### src/rtl/rxuart.sv
// 8N1 UART receiver. Oversamples the asynchronous RX line with the system
// clock, samples the middle of each bit, assembles the byte LSB-first and
// presents it with a single-cycle write strobe (or a frame-error strobe).
`timescale 1ns/1ps
module rxuart #(
  parameter int CLOCKS_PER_BAUD = 139
) (
  input  logic       i_clk,
  input  logic       i_rst_n,
  input  logic       i_uart_rx,
  output logic [7:0] o_data,
  output logic       o_wr,
  output logic       o_frame_err,
  output logic       o_busy
);

  localparam int CNT_W = $clog2(CLOCKS_PER_BAUD);
  localparam logic [CNT_W-1:0] HALF_LOAD = CNT_W'(CLOCKS_PER_BAUD / 2 - 1);
  localparam logic [CNT_W-1:0] FULL_LOAD = CNT_W'(CLOCKS_PER_BAUD - 1);

  typedef enum logic [2:0] {
    WAIT_IDLE = 3'd0,
    IDLE      = 3'd1,
    START     = 3'd2,
    DATA      = 3'd3,
    STOP      = 3'd4
  } state_t;

  state_t           state;
  state_t           state_nxt;
  logic             rx_s1;
  logic             rx_s2;
  logic [1:0]       settle;
  logic [CNT_W-1:0] cnt;
  logic [2:0]       bit_idx;
  logic [7:0]       shift_reg;
  logic             cnt_zero;
  logic             load_half;
  logic             load_full;
  logic             shift_en;
  logic             clr_idx;
  logic             wr_nxt;
  logic             err_nxt;
  logic             busy;

  assign cnt_zero = (cnt == '0);
  assign o_busy   = busy;

  // Two-flop synchroniser plus a settle flag: the flops reset to 1, so the
  // first two post-reset values of rx_s2 do not reflect the real line and
  // must not release WAIT_IDLE while the line may still be low.
  always_ff @(posedge i_clk or negedge i_rst_n) begin
    if (!i_rst_n) begin
      rx_s1  <= 1'b1;
      rx_s2  <= 1'b1;
      settle <= 2'b00;
    end else begin
      rx_s1  <= i_uart_rx;
      rx_s2  <= rx_s1;
      settle <= {settle[0], 1'b1};
    end
  end

  // FSM state register.
  always_ff @(posedge i_clk or negedge i_rst_n) begin
    if (!i_rst_n) state <= WAIT_IDLE;
    else          state <= state_nxt;
  end

  // Next-state logic; every decision is taken on the synchronised line.
  always_comb begin
    state_nxt = state;
    case (state)
      WAIT_IDLE: if (settle[1] && rx_s2) state_nxt = IDLE;
      IDLE:      if (!rx_s2) state_nxt = START;
      START:     if (cnt_zero) state_nxt = rx_s2 ? IDLE : DATA;
      DATA:      if (cnt_zero && (bit_idx == 3'd7)) state_nxt = STOP;
      STOP:      if (cnt_zero) state_nxt = rx_s2 ? IDLE : WAIT_IDLE;
      default:   state_nxt = WAIT_IDLE;
    endcase
  end

  // Output / datapath-control decode per state.
  always_comb begin
    busy      = 1'b1;
    load_half = 1'b0;
    load_full = 1'b0;
    shift_en  = 1'b0;
    clr_idx   = 1'b0;
    wr_nxt    = 1'b0;
    err_nxt   = 1'b0;
    case (state)
      IDLE: begin
        busy      = 1'b0;
        load_half = !rx_s2;
      end
      START: begin
        if (cnt_zero && !rx_s2) begin
          load_full = 1'b1;
          clr_idx   = 1'b1;
        end
      end
      DATA: begin
        if (cnt_zero) begin
          shift_en  = 1'b1;
          load_full = 1'b1;
        end
      end
      STOP: begin
        if (cnt_zero) begin
          wr_nxt  = rx_s2;
          err_nxt = !rx_s2;
        end
      end
      default: ;
    endcase
  end

  // Bit-timing counter, bit index, registered strobes and output byte.
  always_ff @(posedge i_clk or negedge i_rst_n) begin
    if (!i_rst_n) begin
      cnt         <= '0;
      bit_idx     <= 3'd0;
      o_wr        <= 1'b0;
      o_frame_err <= 1'b0;
      o_data      <= 8'h00;
    end else begin
      if (load_half)      cnt <= HALF_LOAD;
      else if (load_full) cnt <= FULL_LOAD;
      else if (!cnt_zero) cnt <= cnt - CNT_W'(1);
      if (clr_idx)       bit_idx <= 3'd0;
      else if (shift_en) bit_idx <= bit_idx + 3'd1;
      o_wr        <= wr_nxt;
      o_frame_err <= err_nxt;
      if (wr_nxt) o_data <= shift_reg;
    end
  end

  // Receive shift register: LSB arrives first, so shift right from the MSB.
  always_ff @(posedge i_clk) begin
    if (shift_en) shift_reg <= {rx_s2, shift_reg[7:1]};
  end

endmodule

### config.mk
export PLATFORM = ihp-sg13g2
export DESIGN_NAME = rxuart
export DESIGN_NICKNAME = d
export VERILOG_FILES = /design/src/rtl/rxuart.sv
export SDC_FILE = /design/constraint.sdc
export NUM_CORES = 1
export LEC_CHECK = 0
export BUFFER_PORTS_ARGS = -buffer_cell sg13g2_buf_2
export CELL_PAD_IN_SITES_DETAIL_PLACEMENT = 1
export CELL_PAD_IN_SITES_GLOBAL_PLACEMENT = 1
export CORE_MARGIN = 25
export CORE_UTILIZATION = 43
export DETAILED_ROUTE_END_ITERATION = 8
export MAX_ROUTING_LAYER = Metal4
export PLACE_DENSITY_LB_ADDON = 0.08
export SLEW_MARGIN = 30
export SYNTH_ARGS = -nofsm -noshare
export SYNTH_HDL_FRONTEND = slang
export SYNTH_SLANG_ARGS = --single-unit
### constraint.sdc
create_clock -name i_clk -period 1.15 [get_ports i_clk]
set_input_delay 0.23 -clock i_clk [delete_from_list [all_inputs] [get_ports i_clk]]
set_output_delay 0.23 -clock i_clk [all_outputs]
set_load 0.01 [all_outputs]
==> metrics.yaml, run 1 <==
synth:
  syn_area_per_cell_sq_um: 21.4
  ys_warn_count: 1
  synth_cell_type_count: 25
  synthesis.area_sq_mm: 0.00285
  ys_ff_latch: 36
  syn_inst: 133
  ys_seq_area_share_pct: 61.9
status:
  status: "finished clean"
grt:
  antenna_found_initial: 0
  grt_max_degree: 9
  grt_overflow: 0
  first_global_vias: 1166
  grt_first_pass_wirelength_mm: 7.88
  track_usage_pct: 5.77
sta:
  finalCritPeriodShare_pct: 97.7
  slew_headroom_pct: 89.4
  finalSetupViolCount: 0
  finalCriticalPeriod_ns: 1.12
  worst_slew_pin_slew_ns: 0.265
  report.final.hold_viol_count: 0
  fin_skew_ns: 0.00726
  rsz0062_at_grt: "yes"
  fin_ws_ns: 0.0269
  drv_fanout: 0
  fmax_mhz: 890
  final_max_slew_viol_count: 0
worst_setup_path:
  start_kind: "flop"
  endpoint_kind: "flop"
  cp.required_ns: 1.26
  cp_data_arrival_time_ns: 1.23
  path_max_fanout: 8
  critPathKind: "reg2reg"
floorplan:
  rows: 21
  core-area_sq_mm: 0.00640
  dieArea_sq_mm: 0.0173
  nWellTaps: 0
  die_h_um: 131
  floorplan.initialDensity_pct: 44.5
  io_pins: 14
  die_w_um: 131
route:
  wl_mm: 4.89
  final_antenna_net_count: 0
  dr_wl_metal3_mm: 2.01
  wl_per_cell_um: 26.3
  vias: 1110
  first_pass_iters: 4
  viasPerCell: 5.97
  drtIter0Drc: 52
  drc_errors: 0
  drt-metal2-wl_mm: 2.86
  routed-wl-metal4_um: 24
cts:
  ctsHoldBuffers: 0
  clk_pin_slew_ns: 0.04
  cts-buffers-inserted: 9
  clock-sinks: 36
  cts_max_level: 3
  insertion_delay_ns: 0.23
  cts_tree: "built"
  clockBufferDepth: 2
  root_buffer: "buf_4"
  post-cts-setup-buffer-count: 0
pwr:
  irDropWorstVdd_mv: 5.58
  power_density_mw_per_mm2: 995
  p_total_w: 0.00334
  p_leak_nw: 191
place:
  place_ws_ns: 0.00565
  place_area_sq_mm: 0.00316
  gp_congestion: 0.580
  io_buffers: 13
  dpl.hpwl_mm: 3.73
final_layout:
  num-fill-cells: 412
  multi_input_area_sq_mm: 0.00101
  nets: 184
  antennaDiodeCount: 0
  drive_gt1_share_pct: 16.7
  area_growth_pct: 17.7
  seq_area_sq_mm: 0.00177
  design_area_sq_mm: 0.00335
  post-route-util_pct: 52.4
run:
  cap_violations: 0
hold_path:
  hold_class: "in2reg"
-- logic make-up (layout without fill, tap and decap cells) --
logic type	after synthesis	after routing	synth area share (%)
muxes	19	19	12.1
AOI/OAI and AO/OA	18	18	5.92
buffers and inverters	10	55	3.06
other	1	9	0.255
and+or+nand+nor	47	47	15.7
xor gates and xnor gates	2	2	1.02
DFF	36	36	61.9
-- per-stage QoR --
step           std cells  hold WS [ns]  setup TNS, ns
2_1_floorplan        141         0.184         -0.241
3_3_place_gp         170         0.184              0
3_5_place_dp         170         0.187              0
4_1_cts              186         0.104              0
5_1_grt              186        0.0909         -0.165
6_report             186         0.111              0
-- per-layer routing --
metal	vias up	GRT usage (%)	share of wire (%)
Metal5	-	-	0
Metal4	0	0	0.49
Metal3	6	6.02	41
Metal2	514	11.2	58
Metal1	590	-	-
-- what timing repair did --
action                                  CTS  global route
endpoints found under the setup margin    2            12
resized for setup                         1             4
cloned                                    0             0
pin swaps                                 0             1
-- synth_stat cells, drive strengths merged --
cell type  instances  area (sq um)
nor3               8          72.6
nand3              3          27.2
a22oi              1          10.8
buf                5          59.9
or2                2          18.1
or4                4          58.1
tiehi              1          7.26
xor2               1          14.5
xnor2              1          14.5
nand2              4          29.0
nand3b             2          25.4
a21o               1          12.7
nor2b              6          54.4
dfrbpq            36          1760
a21oi              9          81.6
nor2               6          43.5
nand2b             6          54.4
mux2              19           345
o21ai              7          63.5
and2               2          18.1
nor4               2          21.8
or3                2          25.4
inv                5          27.2
-- power breakdown --
part	total [W]	internal, W	switching, W
combinational	0.000607	0.000288	0.000319
clock	0.000638	0.000326	0.000312
sequential	0.00209	0.00200	0.0000946
total	0.00334	0.00261	0.000725
-- worst max-delay path, stage by stage, from the launching register on --
cell and delay (ns):
dfrbpq_1 0.18, or4_1 0.26, nor3_1 0.18, buf_8 0.14
nand3_1 0.10, mux2_1 0.15
-- cell type report --
class | count | share of cell area [%]
sequential | 36 | 52.7
clock inverter | 4 | 0.649
tie | 9 | 1.95
timing repair buffer | 34 | 9.36
clock buffer | 12 | 4.55
inverter | 5 | 0.812
multi-input combinational | 86 | 30.0
-- cell usage in the layout, fill, tap and decap left out, types with 3 or more instances in the layout --
master and n:
a21oi_1 9, buf_1 19, buf_2 15, buf_4 10, dfrbpq_1 34, inv_1 9, mux2_1 19, nand2_1 4
nand2b_1 6, nand3_1 3, nor2_1 6, nor2b_1 5, nor3_1 8, o21ai_1 7, or4_1 4, tiehi 9
-- path summary, 6_finish.rpt --
| kind | startpoint | to | slack (ns) | cells past startpoint |
|---|---|---|---|---|
| min in group asynchronous | i_rst_n | o_data[1] | 0.24 | 1 |
| setup reg to reg | cnt[1] | bit_idx[2] | 0.03 | 5 |
| hold reg to reg | rx_s1 | rx_s2 | 0.20 | 0 |
| max in group asynchronous | i_rst_n | state[2] | 0.60 | 2 |
| setup / recovery | cnt[1] | bit_idx[2] | 0.03 | 5 |
| hold / removal | i_uart_rx | rx_s1 | 0.11 | 2 |
Note: power is estimated with default switching activity, not from simulation.
==> run 2: changes to the inputs <==
--- a/config.mk
+++ b/config.mk
@@ -9,7 +9,7 @@
 export CELL_PAD_IN_SITES_DETAIL_PLACEMENT = 1
 export CELL_PAD_IN_SITES_GLOBAL_PLACEMENT = 1
 export CORE_MARGIN = 25
-export CORE_UTILIZATION = 43
+export CORE_UTILIZATION = 48
 export DETAILED_ROUTE_END_ITERATION = 8
 export MAX_ROUTING_LAYER = Metal4
 export PLACE_DENSITY_LB_ADDON = 0.08
==> constraint.sdc (replaced) <==
create_clock -name i_clk -period 1.18 [get_ports i_clk]
set_input_delay 0.236 -clock i_clk [delete_from_list [all_inputs] [get_ports i_clk]]
set_output_delay 0.236 -clock i_clk [all_outputs]
set_load 0.02 [all_outputs]
==> metrics.yaml, run 2 (synthesis results as in run 1) <==
status:
  status: "finished clean"
cts:
  cts_tree: "built"
  insertion_delay_ns: 0.22
  cts-buffers-inserted: 9
  cts_max_level: 3
  clock-sinks: 36
  clk_pin_slew_ns: 0.04
  clockBufferDepth: 2
  root_buffer: "buf_4"
grt:
  antenna_found_initial: 0
  grt_use_metal2_pct: 11.7
  metal4_usage_pct: 0
  grt_overflow: 0
  grt_first_pass_wirelength_mm: 7.56
  gr-max-usage-layer: "Metal2"
  first_global_vias: 1198
  track_usage_pct: 6.12
  grt_max_degree: 9
  use_metal3_pct: 6.51
route:
  wl_per_cell_um: 25.2
  vias: 1042
  viasPerCell: 5.79
  final_antenna_net_count: 0
  drc_errors: 0
  drtIter0Drc: 53
  wl_mm: 4.54
  first_pass_iters: 4
place:
  dp_cells: 166
  place_ws_ns: -0.0103
  gp_congestion: 0.594
  dpl.hpwl_mm: 3.49
  io_buffers: 13
final_layout:
  post-route-util_pct: 59.5
  area_growth_pct: 14.6
  nets: 181
  antennaDiodeCount: 0
  drive_gt1_share_pct: 15.6
  layout_common_cells: "dfrbpq_1 (34), mux2_1 (19), buf_2 (16)"
  final_common_cell: "dfrbpq_1"
  stdcell_count: 180
pwr:
  p_total_w: 0.00314
  power_density_mw_per_mm2: 963
  p_sw_w: 0.000650
  power_frac_comb_pct: 17.2
  share_seq_of_total_power_pct: 64.9
  p_leak_nw: 139
  internal_power_w: 0.00249
  pwr-share-clk_pct: 17.9
  p_sw_share_pct: 20.7
  irDropWorstVdd_mv: 5.48
run:
  cap_violations: 0
worst_setup_path:
  start_kind: "flop"
  critical_path.most_common_cell: "buf_1"
  reg2reg_depth: 6
  cp_data_arrival_time_ns: 1.23
  path_max_fanout: 5
  r2r-start: "cnt[3]"
  path_cells: "or4_1, buf_1, nor2_1, buf_1, or3_1, a21oi_1"
  cp.required_ns: 1.29
  cp.buffers_inverters: 2
  critPathKind: "reg2reg"
  max_stage_delay_ns: 0.24
  timing.reg2reg.setup_slack_ns: 0.06
  setup.worst_path.end: "cnt[4]"
  endpoint_kind: "flop"
  critPathTopFamily: "simple AND/OR/NAND/NOR gates"
  r2r-end: "cnt[4]"
  startpoint: "cnt[3]"
  crit_slowest_cell: "or4_1"
  cp_num_cells: 6
sta:
  rsz0062_at_grt: "yes"
  finalCritPeriodShare_pct: 95.2
  drv_fanout: 0
  final_max_slew_viol_count: 0
  worst_slew_pin_slew_ns: 0.230
  fin_skew_ns: 0.00245
  finalSetupViolCount: 0
  slew_headroom_pct: 90.8
  fmax_mhz: 891
  report.final.hold_viol_count: 0
  fin_ws_ns: 0.0571
  finalCriticalPeriod_ns: 1.12
floorplan:
  io_pins: 14
  dieArea_sq_mm: 0.0161
  die_h_um: 127
  die_w_um: 127
  rows: 19
  nWellTaps: 0
  core-area_sq_mm: 0.00548
  floorplan.initialDensity_pct: 52.0
hold_path:
  hold_class: "in2reg"
[run 2: layout make-up]
type / count / area (sq um)
Timing Repair Buffer: 31 / 261
Tie cell: 9 / 65.3
Clock buffer: 9 / 131
Sequential cell: 36 / 1770
Fill cell: 342 / 2220
Multi-Input combinational cell: 86 / 991
Clock inverter: 4 / 21.8
Inverter: 5 / 27.2
[run 2: metal layers]
metal   wire [um]  up-vias
Metal1          -      572
Metal2       2480      464
Metal3       1980        6
Metal4         81        0
Metal5          0        -
[run 2: how the worst min path moves through the flow]
stage / startpoint / to / slack, ns / cells after the start
6_report: i_uart_rx / rx_s1 / 0.12 / 2
5_1_grt: i_uart_rx / rx_s1 / 0.1 / 2
4_1_cts: i_uart_rx / rx_s1 / 0.11 / 2
3_5_place_dp: rx_s1 / rx_s2 / 0.19 / 0
3_3_place_gp: rx_s1 / rx_s2 / 0.18 / 0
2_1_floorplan: rx_s1 / rx_s2 / 0.18 / 0
[run 2: timing repair]
action,in CTS,in global routing
hold buffers,0,0
setup buffers,1,0
pin swaps,2,0
setup endpoints to repair,17,8
gates cloned,0,0
gates resized for setup,2,3
[run 2: power by group through the flow]
stage | Combinational (W) | Clock [W] | Sequential (W)
floorplan | 0.000359 | 0 | 0.00206
global placement | 0.000501 | 0 | 0.00205
detailed placement | 0.000528 | 0 | 0.00206
CTS | 0.000539 | 0.000588 | 0.00204
global route | 0.000605 | 0.000637 | 0.00206
finish | 0.000540 | 0.000564 | 0.00204
[run 2: stage by stage]
| stage | TNS, ns | hold WS (ns) | area [sq um] |
|---|---|---|---|
| 6_report | 0 | 0.120 | 3260 |
| 5_1_grt | -0.0359 | 0.0988 | 3260 |
| 2_1_floorplan | -0.00497 | 0.184 | 2920 |
| 3_3_place_gp | -0.000375 | 0.184 | 3090 |
| 4_1_cts | 0 | 0.107 | 3260 |
| 3_5_place_dp | -0.0148 | 0.189 | 3090 |
